<file path="src/rtl/display_timing_gen_pkg.sv">
`default_nettype none
// ============================================================================
// Module : display_timing_gen_pkg
// Brief  : Default display timing constants, totals and horizontal phase type.
// Rev    : 1.0  initial release
// ============================================================================
package display_timing_gen_pkg;

    localparam int c_cnt_w           = 11;

    localparam int c_def_h_visible   = 1024;
    localparam int c_def_h_fp        = 24;
    localparam int c_def_h_sync      = 136;
    localparam int c_def_h_bp        = 160;
    localparam int c_def_v_visible   = 768;
    localparam int c_def_v_fp        = 3;
    localparam int c_def_v_sync      = 6;
    localparam int c_def_v_bp        = 29;

    typedef enum logic [1:0] {
        PH_VISIBLE = 2'd0,
        PH_FRONT   = 2'd1,
        PH_SYNC    = 2'd2,
        PH_BACK    = 2'd3
    } h_phase_t;

    function automatic int timing_total(input int vis, input int fp, input int sync, input int bp);
        return vis + fp + sync + bp;
    endfunction

    // Phase a given column belongs to; used to cross-check the phase FSM.
    function automatic h_phase_t h_phase_of(input logic [c_cnt_w-1:0] col,
                                            input logic [c_cnt_w-1:0] vis,
                                            input logic [c_cnt_w-1:0] sync_start,
                                            input logic [c_cnt_w-1:0] sync_end);
        if (col < vis)             return PH_VISIBLE;
        else if (col < sync_start) return PH_FRONT;
        else if (col < sync_end)   return PH_SYNC;
        else                       return PH_BACK;
    endfunction

    localparam int c_def_h_total = timing_total(c_def_h_visible, c_def_h_fp, c_def_h_sync, c_def_h_bp);
    localparam int c_def_v_total = timing_total(c_def_v_visible, c_def_v_fp, c_def_v_sync, c_def_v_bp);

endpackage
`default_nettype wire

</file>
<file path="src/rtl/display_timing_gen_sync_delay_line.sv">
`default_nettype none
// ============================================================================
// Module : sync_delay_line
// Brief  : Resettable shift register of configurable depth; depth 0 passes through.
// Rev    : 1.0  initial release
// ============================================================================
module sync_delay_line
    import display_timing_gen_pkg::*;
#(
    parameter int                 DEPTH     = 1,
    parameter int                 WIDTH     = 3,
    parameter logic [WIDTH-1:0]   RESET_VAL = '0
) (
    input  logic             clk,
    input  logic             reset,
    input  logic [WIDTH-1:0] d,
    output logic [WIDTH-1:0] q
);

    if (DEPTH == 0) begin : g_pass
        logic w_unused;
        assign w_unused = clk ^ reset;
        assign q        = d;
    end else begin : g_chain
        logic [WIDTH-1:0] r_stage [DEPTH];

        always_ff @(posedge clk) begin
            if (reset) begin
                for (int i = 0; i < DEPTH; i++) r_stage[i] <= RESET_VAL;
            end else begin
                r_stage[0] <= d;
                for (int i = 1; i < DEPTH; i++) r_stage[i] <= r_stage[i-1];
            end
        end

        assign q = r_stage[DEPTH-1];
    end

endmodule
`default_nettype wire

</file>
<file path="src/rtl/display_timing_gen.sv">
`default_nettype none
// ============================================================================
// Module : display_timing_gen
// Brief  : Pixel/line counters, registered coordinates, sync and blank timing.
// Rev    : 1.0  initial release
// ============================================================================
module display_timing_gen
    import display_timing_gen_pkg::*;
#(
    parameter int H_VISIBLE  = c_def_h_visible,
    parameter int H_FP       = c_def_h_fp,
    parameter int H_SYNC     = c_def_h_sync,
    parameter int H_BP       = c_def_h_bp,
    parameter int V_VISIBLE  = c_def_v_visible,
    parameter int V_FP       = c_def_v_fp,
    parameter int V_SYNC     = c_def_v_sync,
    parameter int V_BP       = c_def_v_bp,
    parameter int SYNC_POL   = 0,
    parameter int PIPE_DELAY = 1
) (
    input  logic               clk,
    input  logic               reset,
    input  logic               pix_en,
    output logic signed [31:0] pixel_column,
    output logic signed [31:0] pixel_row,
    output logic               video_on,
    output logic               horiz_sync,
    output logic               vert_sync,
    output logic               frame_start
);

    localparam int c_h_total = timing_total(H_VISIBLE, H_FP, H_SYNC, H_BP);
    localparam int c_v_total = timing_total(V_VISIBLE, V_FP, V_SYNC, V_BP);

    if (H_FP < 1 || H_SYNC < 1 || H_BP < 1 || V_FP < 1 || V_SYNC < 1 || V_BP < 1
        || H_VISIBLE < 1 || V_VISIBLE < 1
        || c_h_total > (1 << c_cnt_w) || c_v_total > (1 << c_cnt_w)
        || PIPE_DELAY < 0 || PIPE_DELAY > 4) begin : g_bad_params
        $error("display_timing_gen: illegal timing parameters");
    end

    localparam logic [c_cnt_w-1:0] c_h_last   = c_cnt_w'(c_h_total - 1);
    localparam logic [c_cnt_w-1:0] c_v_last   = c_cnt_w'(c_v_total - 1);
    localparam logic [c_cnt_w-1:0] c_h_vis    = c_cnt_w'(H_VISIBLE);
    localparam logic [c_cnt_w-1:0] c_hs_start = c_cnt_w'(H_VISIBLE + H_FP);
    localparam logic [c_cnt_w-1:0] c_hs_end   = c_cnt_w'(H_VISIBLE + H_FP + H_SYNC);
    localparam logic [c_cnt_w-1:0] c_v_vis    = c_cnt_w'(V_VISIBLE);
    localparam logic [c_cnt_w-1:0] c_vs_start = c_cnt_w'(V_VISIBLE + V_FP);
    localparam logic [c_cnt_w-1:0] c_vs_end   = c_cnt_w'(V_VISIBLE + V_FP + V_SYNC);
    localparam logic               c_pol      = (SYNC_POL != 0);
    localparam logic [2:0]         c_idle     = {1'b0, ~c_pol, ~c_pol};

    logic [c_cnt_w-1:0] r_h_cnt, r_v_cnt, r_col, r_row;
    logic               r_primed, r_upd, r_frame_start;
    logic [2:0]         r_raw;
    h_phase_t           r_phase;
    logic               w_vid, w_hs, w_vs;
    logic [2:0]         w_delayed;

    assign w_vid = (r_col < c_h_vis) && (r_row < c_v_vis);
    assign w_hs  = ((r_col >= c_hs_start) && (r_col < c_hs_end)) ? c_pol : ~c_pol;
    assign w_vs  = ((r_row >= c_vs_start) && (r_row < c_vs_end)) ? c_pol : ~c_pol;

    // The first enabled cycle after reset only arms the counters, so (0,0)
    // is emitted as a fresh position together with frame_start.
    always_ff @(posedge clk) begin
        if (reset) begin
            r_h_cnt       <= '0;
            r_v_cnt       <= '0;
            r_col         <= '0;
            r_row         <= '0;
            r_primed      <= 1'b0;
            r_upd         <= 1'b0;
            r_frame_start <= 1'b0;
            r_raw         <= c_idle;
        end else begin
            r_upd <= pix_en;
            if (pix_en) begin
                if (!r_primed) begin
                    r_primed <= 1'b1;
                end else if (r_h_cnt == c_h_last) begin
                    r_h_cnt <= '0;
                    r_v_cnt <= (r_v_cnt == c_v_last) ? '0 : r_v_cnt + c_cnt_w'(1);
                end else begin
                    r_h_cnt <= r_h_cnt + c_cnt_w'(1);
                end
            end
            r_col         <= r_h_cnt;
            r_row         <= r_v_cnt;
            r_frame_start <= r_upd && (r_h_cnt == '0) && (r_v_cnt == '0);
            r_raw         <= {w_vid, w_hs, w_vs};
        end
    end

    // Horizontal phase follows the value being loaded into r_col.
    always_ff @(posedge clk) begin
        if (reset) begin
            r_phase <= PH_VISIBLE;
        end else begin
            case (r_phase)
                PH_VISIBLE: if (r_h_cnt == c_h_vis)    r_phase <= PH_FRONT;
                PH_FRONT:   if (r_h_cnt == c_hs_start) r_phase <= PH_SYNC;
                PH_SYNC:    if (r_h_cnt == c_hs_end)   r_phase <= PH_BACK;
                PH_BACK:    if (r_h_cnt == '0)         r_phase <= PH_VISIBLE;
                default:                               r_phase <= PH_VISIBLE;
            endcase
        end
    end

    a_phase_matches_decode: assert property (@(posedge clk) disable iff (reset)
        r_phase == h_phase_of(r_col, c_h_vis, c_hs_start, c_hs_end));

    sync_delay_line #(
        .DEPTH     (PIPE_DELAY),
        .WIDTH     (3),
        .RESET_VAL (c_idle)
    ) u_sync_delay (
        .clk   (clk),
        .reset (reset),
        .d     (r_raw),
        .q     (w_delayed)
    );

    assign {video_on, horiz_sync, vert_sync} = w_delayed;
    assign pixel_column = {{(32-c_cnt_w){1'b0}}, r_col};
    assign pixel_row    = {{(32-c_cnt_w){1'b0}}, r_row};
    assign frame_start  = r_frame_start;

endmodule
`default_nettype wire

</file>
<file path="config.mk">
export PLATFORM = ihp-sg13g2
export DESIGN_NAME = display_timing_gen
export DESIGN_NICKNAME = d
export VERILOG_FILES = /design/src/rtl/display_timing_gen_pkg.sv /design/src/rtl/display_timing_gen_sync_delay_line.sv /design/src/rtl/display_timing_gen.sv
export SDC_FILE = /design/constraint.sdc
export NUM_CORES = 1
export LEC_CHECK = 0
export BUFFER_PORTS_ARGS = -buffer_cell sg13g2_buf_2
export CAP_MARGIN = 30
export CELL_PAD_IN_SITES_DETAIL_PLACEMENT = 1
export CELL_PAD_IN_SITES_GLOBAL_PLACEMENT = 2
export CORE_MARGIN = 20
export CORE_UTILIZATION = 37
export DETAILED_ROUTE_END_ITERATION = 10
export PLACE_DENSITY = 0.94
export SLEW_MARGIN = 20
export SYNTH_ARGS = -nofsm -noshare
export SYNTH_HDL_FRONTEND = slang
export SYNTH_SLANG_ARGS = --single-unit
</file>
<file path="constraint.sdc">
create_clock -name clk -period 3.5 [get_ports clk]
set_input_delay 0.175 -clock clk [delete_from_list [all_inputs] [get_ports clk]]
set_output_delay 0.175 -clock clk [all_outputs]
set_load 0.05 [all_outputs]
</file>
==> results of run 1 <==
registers in the layout (all words and copies together) (netlist names):
| name | flops |
|---|---|
| r_col | 11 |
| r_h_cnt | 11 |
| r_row | 11 |
| r_v_cnt | 11 |
| r_raw | 3 |
| u_sync_delay.g_chain.r_stage | 3 |
| frame_start | 1 |
| r_primed | 1 |
| r_upd | 1 |
worst max-delay path, delay by kind of cell, from the launching register on:
family | cells | cell delay, ns
simple gates | 3 | 0.84
buf+inv | 1 | 0.24
flops | 1 | 0.25
mux | 1 | 0.14
cell families (layout without fill, tap and decap cells):
family	Yosys count	count (layout)	synth area share (%)
buffers and inverters	60	57	10.3
muxes	4	4	1.62
other	2	95	0.324
DFF	53	53	58.0
AOI/OAI and AO/OA	14	14	3.12
and+or+nand+nor	109	109	23.1
xor gates and xnor gates	11	11	3.57
layout by cell type, fill, tap and decap left out, drive strengths merged, types with 4 or more instances in the layout:
master | netlist | final
dfrbpq | 53 | 53
tiehi | 1 | 53
buf | 52 | 46
tielo | 1 | 42
nor2 | 24 | 24
nor2b | 18 | 18
inv | 8 | 11
nand2 | 11 | 11
nor3 | 10 | 10
nand3 | 9 | 9
nand4 | 9 | 9
nor4 | 9 | 9
xnor2 | 7 | 7
a21oi | 6 | 6
and4 | 5 | 5
and2 | 4 | 4
xor2 | 4 | 4
mux2 | 4 | 4
metrics by stage:
step                      area (sq um)  power, mW  worst slack [ns]  hold WS (ns)  util, %
after floorplan                   5150      0.908              2.27         0.246        -
after global placement            5050      0.906              2.01         0.250     43.6
after detailed placement          5050      0.907              1.95         0.255     43.6
after CTS                         5200       1.13              1.93         0.118     44.9
after global routing              5200       1.16              1.77         0.116     44.9
final                             5200       1.12              1.93         0.131     44.9
power breakdown:
group / switching [mW] / total, mW / internal [mW]
clock: 0.126 / 0.224 / 0.0974
combinational: 0.0680 / 0.0766 / 0.00857
sequential: 0.00430 / 0.822 / 0.818
total: 0.199 / 1.12 / 0.924
final cells by class:
cell class	count	area, sq um
fill	826	6380
timing repair buffer	37	319
inverter	8	43.5
clock buffer	9	131
tie	95	689
multi-input combinational	138	1400
sequential	53	2600
clock inverter	3	16.3
worst max path at each step:
stage                             from                       to  slack, ns  cells past startpoint
6_report       r_h_cnt[4]$_SDFFE_PP0P_  r_v_cnt[4]$_SDFFE_PP0P_       1.93                      5
5_1_grt        r_h_cnt[2]$_SDFFE_PP0P_  r_v_cnt[9]$_SDFFE_PP0P_       1.77                      5
4_1_cts        r_h_cnt[0]$_SDFFE_PP0P_  r_v_cnt[4]$_SDFFE_PP0P_       1.93                      5
3_5_place_dp   r_h_cnt[3]$_SDFFE_PP0P_  r_v_cnt[4]$_SDFFE_PP0P_       1.95                      5
3_3_place_gp                    pix_en  r_v_cnt[4]$_SDFFE_PP0P_       2.01                      6
2_1_floorplan  r_h_cnt[3]$_SDFFE_PP0P_  r_v_cnt[7]$_SDFFE_PP0P_       2.27                      4
metal layers:
metal / up-vias / GRT usage, %
Metal3: 10 / 6.90
Metal5: - / 0
Metal2: 750 / 13.1
Metal1: 938 / -
Metal4: 0 / 0
==> metrics.md, run 1 <==
| Metric | Value |
|---|---|
| Critical path class | `register to register` |
| Setup TNS | `0 ns` |
| Hold-fix buffers, CTS | `0` |
| Total grt overflow | `0` |
| Final setup fails | `0` |
| Synth cell types | `32` |
| Post-Syn Area per Cell | `17.7 sq um` |
| Slew at the pin closest to its max-slew limit | `0.397 ns` |
| Synth area leaders | `dfrbpq_1, buf_1, nor2_1` |
| Clk sinks | `53` |
| R2R setup slack | `1.93 ns` |
| Non-Filler Instances | `343` |
| Seq cells post-synth | `53` |
| RD Place Congestion | `0.467` |
| Placed insts | `331` |
| Clk buf depth | `2` |
| Skew-Pair Late Insertion Delay | `0.23 ns` |
| HPWL after DPL | `6350 um` |
| Via/cell ratio | `4.95` |
| Post-CTS Setup Repair Bufs | `0` |
| CTS resizes | `0` |
| Reg2Reg Depth | `5` |
| Worst vdd ir | `2.21 mV` |
| CP max stage cell | `nand4_1` |
| DR WL Metal4 | `58 um` |
| Hold Crit Depth | `2` |
| Pin count of the biggest net entering global routing | `9` |
| Share of post-route cells with drive strength above 1 | `11.7%` |
| Top-count cell post-synth | `dfrbpq_1` |
| Die ar. | `22500 sq um` |
| Mapped Area | `4480 sq um` |
| Worst EP required | `3.62 ns` |
| Clock skew | `0.00776 ns` |
| Pre-antenna DRT Iters | `4` |
| DRC violations left | `0` |
| Max frequency | `635 MHz` |
| CTS tree | `done` |
| Post-synthesis cell count | `253` |
| Root Buffer | `buf_4` |
| Clk slew on worst S/H paths | `0.05 ns` |
| RR Startpoint | `r_h_cnt[4]$_SDFFE_PP0P_` |
| Deepest level of the CTS H-tree | `3` |
| Total I/O pin count | `71` |
| Vias in the first global route | `1749` |
| MaxCap Viol Count | `0` |
| Worst Hold Class | `input pin to register` |
| Ant. Diodes | `0` |
| Final worst path period need | `1.57 ns` |
| Routed WL | `7760 um` |
| Worst-case hold path end point | `r_upd$_SDFF_PP0_` |
| Slew HR | `84.2%` |
| Die Y | `150 um` |
| Pwr per Cell Area | `216 nW/um^2` |
| Reg-to-Reg End | `r_v_cnt[4]$_SDFFE_PP0P_` |
| Biggest cell delay along the critical path | `0.38 ns` |
| Yosys top cell area share | `58.0%` |
| Metal3 wire length | `3280 um` |
| # Taps | `0` |
| Chip width | `150 um` |
| Yosys top cell by area | `dfrbpq_1` |
| Pins over their fanout limit | `0` |
| First-pass GRT wire length | `12000 um` |
| Site Rows | `28` |
| Routed WL per cell | `22.6 um` |
| CP Capture Type | `register` |
| Hold Violations, Final | `0` |
| Area of the core | `11600 sq um` |
| Initial Util | `38.6%` |
| Yosys warning total | `1` |
| Period Utilization, post-route | `45.0%` |
| Slew Viols, Final | `0` |
| Top sig layer | `Metal4` |
| Outcome | `completed` |
| Top post-synthesis cells by count | `dfrbpq_1, buf_1, nor2_1` |
| Number of DRC markers in iteration 0 | `71` |
| Area Overhead vs Synth | `16.2%` |
| Hold Path Origin | `pix_en` |
| Worst path arrival time | `1.70 ns` |
| ANT nets after route | `0` |
| Metal2 WL | `4420 um` |
| Nets | `345` |
| Register area share after synthesis | `58.0%` |
| Top_reg_cell synth | `dfrbpq_1` |
| Critical Path, Cell by Cell | `nand4_1, nor4_2, buf_1, nand2_1, mux2_1` |
| Vias after detailed routing | `1698` |
| Crit-path max FO | `8` |
| Worst setup SP type | `register` |
| Initial antenna violation count | `0` |
| Leakage power | `381 nW` |
| Quantity of I/O buffers inserted on ports | `28` |
| RSZ-0062 raised after global routing | `false` |
| CTS Buf Count | `9` |
| Global Route Usage Sum | `4.80%` |
Note: power is estimated with default switching activity, not from simulation.
==> inputs of run 2 (changes only) <==
--- a/config.mk
+++ b/config.mk
@@ -10,9 +10,9 @@
 export CELL_PAD_IN_SITES_DETAIL_PLACEMENT = 1
 export CELL_PAD_IN_SITES_GLOBAL_PLACEMENT = 2
 export CORE_MARGIN = 20
-export CORE_UTILIZATION = 37
+export CORE_UTILIZATION = 31
 export DETAILED_ROUTE_END_ITERATION = 10
-export PLACE_DENSITY = 0.94
+export PLACE_DENSITY = 0.85
 export SLEW_MARGIN = 20
 export SYNTH_ARGS = -nofsm -noshare
 export SYNTH_HDL_FRONTEND = slang
==> constraint.sdc (replaced) <==
create_clock -name clk -period 1.27 [get_ports clk]
set_input_delay 0.0635 -clock clk [delete_from_list [all_inputs] [get_ports clk]]
set_output_delay 0.0635 -clock clk [all_outputs]
set_load 0.05 [all_outputs]
==> metrics.md, run 2 (synthesized netlist as in run 1, its figures left out) <==
| Metric | Value |
|---|---|
| Most frequent CP cell | `buf_2` |
| Pin count of the biggest net entering global routing | `9 (unchanged)` |
| Busiest grt layer | `Metal2` |
| Vias in the first global route | `1829 (+4.6%)` |
| Grt Metal4 use | `0% (unchanged)` |
| CP top delay family | `buffers and inverters` |
| Non-Filler Instances | `362 (+5.5%)` |
| Root Buffer | `buf_4` |
| Skew-Pair Late Insertion Delay | `0.24 ns (about the same)` |
| Slew at the pin closest to its max-slew limit | `0.263 ns (-0.134 ns)` |
| Pre-antenna DRT Iters | `4 (unchanged)` |
| Worst path depth | `8 (+3)` |
| Slew Viols, Final | `0 (unchanged)` |
| Area Overhead vs Synth | `19.7%` |
| Leakage power | `526 nW (+38%)` |
| Pins over their fanout limit | `0 (unchanged)` |
| MaxCap Viol Count | `0 (unchanged)` |
| RSZ-0062 raised after global routing | `false` |
| Nets | `364 (+5.5%)` |
| Chip width | `160 um (+6.8%)` |
| Total grt overflow | `0 (unchanged)` |
| Routed WL per cell | `22.0 um (-2.7%)` |
| Total power | `3.09 mW (+180%)` |
| CP bufs+invs | `4 (+3)` |
| Ant. Diodes | `0 (unchanged)` |
| Global Route Usage Sum | `4.32% (-0.49 points)` |
| Critical Path, Cell by Cell | `dlygate4sd3_1, buf_2, nand4_1, nor4_2, buf_2, buf_1, xnor2_1, nor2_1` |
| Worst Hold Class | `input pin to register` |
| Routed WL | `7970 um (+2.7%)` |
| Hold Path Origin | `reset` |
| RD Place Congestion | `0.507 (+8.4%)` |
| Hold Violations, Final | `0 (unchanged)` |
| Worst slack, placed | `0.0757 ns (-1.88 ns)` |
| Crit-path max FO | `8 (unchanged)` |
| CTS tree | `done` |
| RR Startpoint | `r_primed$_SDFFE_PP0P_` |
| Clk buf depth | `2 (unchanged)` |
| # Taps | `0 (unchanged)` |
| Placed insts | `348 (+5.1%)` |
| First-pass GRT wire length | `12300 um (+2.9%)` |
| Commonest cells after routing, fill and taps aside | `dfrbpq_1, tiehi, tielo` |
| Hold Crit Depth | `2 (unchanged)` |
| Reg2Reg Depth | `6 (+1)` |
| DRC violations left | `0 (unchanged)` |
| Worst vdd ir | `5.20 mV (+140%)` |
| Final hold slack | `0.0134 ns (-0.117 ns)` |
| Total I/O pin count | `71 (unchanged)` |
| Worst-case hold path end point | `r_v_cnt[8]$_SDFFE_PP0P_` |
| Slew HR | `89.5% (+5.3 points)` |
| Number of DRC markers in iteration 0 | `65 (-8.5%)` |
| Die Y | `160 um (+6.8%)` |
| HPWL after DPL | `6590 um (+3.8%)` |
| Period Utilization, post-route | `95.5%` |
| Initial antenna violation count | `0 (unchanged)` |
| Worst EP required | `1.39 ns (-2.23 ns)` |
| Final worst path period need | `1.21 ns` |
| Initial Util | `31.8% (-6.8 points)` |
| Die ar. | `25700 sq um (+14%)` |
| Metal3 Use GR | `6.29% (-0.61 points)` |
| Critical path class | `input pin to register` |
| ANT nets after route | `0 (unchanged)` |
| Reg-to-Reg End | `r_v_cnt[0]$_SDFFE_PP0P_` |
| Fin util | `38.1% (-6.8 points)` |
| CTS resizes | `0 (unchanged)` |
| Deepest level of the CTS H-tree | `3 (unchanged)` |
| Worst path arrival time | `1.33 ns (-0.37 ns)` |
| DP Area | `5180 sq um (+2.5%)` |
| CP max stage cell | `dlygate4sd3_1` |
| Worst setup SP type | `input pin` |
| Vias after detailed routing | `1745 (+2.8%)` |
| Setup TNS | `0 ns (unchanged)` |
| CTS Buf Count | `9 (unchanged)` |
| Clock skew | `0.00866 ns (+0.000901 ns)` |
| Final instance area | `5360 sq um (+3.0%)` |
| Clk sinks | `53 (unchanged)` |
| Area of the core | `14100 sq um (+21%)` |
| Via/cell ratio | `4.82 (-2.6%)` |
| Pwr per Cell Area | `577 nW/um^2 (+170%)` |
| R2R setup slack | `0.10 ns (-1.83 ns)` |
| Metal2 Usage GRT | `11.6% (-1.4 points)` |
| Outcome | `completed` |
| Site Rows | `31 (+11%)` |
| Quantity of I/O buffers inserted on ports | `28 (unchanged)` |
| CP Capture Type | `register` |
| Final setup fails | `0 (unchanged)` |
| Max frequency | `825 MHz` |
| Clk slew on worst S/H paths | `0.05 ns (about the same)` |
| Worst setup margin | `0.0576 ns (-1.87 ns)` |
| Share of post-route cells with drive strength above 1 | `11.6% (-0.060 points)` |
| Biggest cell delay along the critical path | `0.35 ns (-0.03 ns)` |
## run 2: cell count changes in the layout (fill, tap and decap cells not counted), sizes merged
cell / previous run / this run
buf: 46 / 64
dlygate4sd3: 0 / 1
## run 2: routing by layer
layer	routed length (um)	vias up
Metal5	0	-
Metal2	4640	758
Metal3	3240	14
Metal4	99	0
Metal1	-	973
## run 2: what timing repair did
| item | CTS | global route |
|---|---|---|
| endpoints found under the setup margin | 0 | 5 |
| endpoints found under the hold margin | 1 | 0 |
| setup buffers | 0 | 1 |
| hold buffers | 1 | 0 |
## run 2: layout make-up
cell class	count	area, sq um
tie	95	689
timing repair buffer	56	475
clock buffer	9	131
clock inverter	3	16.3
sequential	53	2600
multi-input combinational	138	1400
inverter	8	43.5
fill	1035	8710
## run 2: worst max path at each step
stage / slack, ns / from / end
floorplan: 0.04 / r_h_cnt[3]$_SDFFE_PP0P_ / r_v_cnt[7]$_SDFFE_PP0P_
finish: 0.06 / pix_en / r_v_cnt[0]$_SDFFE_PP0P_
CTS: 0.02 / pix_en / r_v_cnt[6]$_SDFFE_PP0P_
detailed placement: 0.08 / r_primed$_SDFFE_PP0P_ / r_v_cnt[6]$_SDFFE_PP0P_
global route: 0.005 / pix_en / r_v_cnt[0]$_SDFFE_PP0P_
global placement: 0.13 / r_primed$_SDFFE_PP0P_ / r_v_cnt[6]$_SDFFE_PP0P_
## run 2: power by group
part | switching (mW) | total (mW) | internal [mW]
clock network | 0.343 | 0.611 | 0.268
registers | 0.00909 | 2.26 | 2.25
logic | 0.191 | 0.218 | 0.0271
## run 2: worst register-to-register path: stages, from the launching register on
cell,delay (ns)
dfrbpq_1,0.22
nand4_1,0.21
nor4_2,0.20
buf_2,0.16
buf_1,0.13
xnor2_1,0.10
nor2_1,0.04
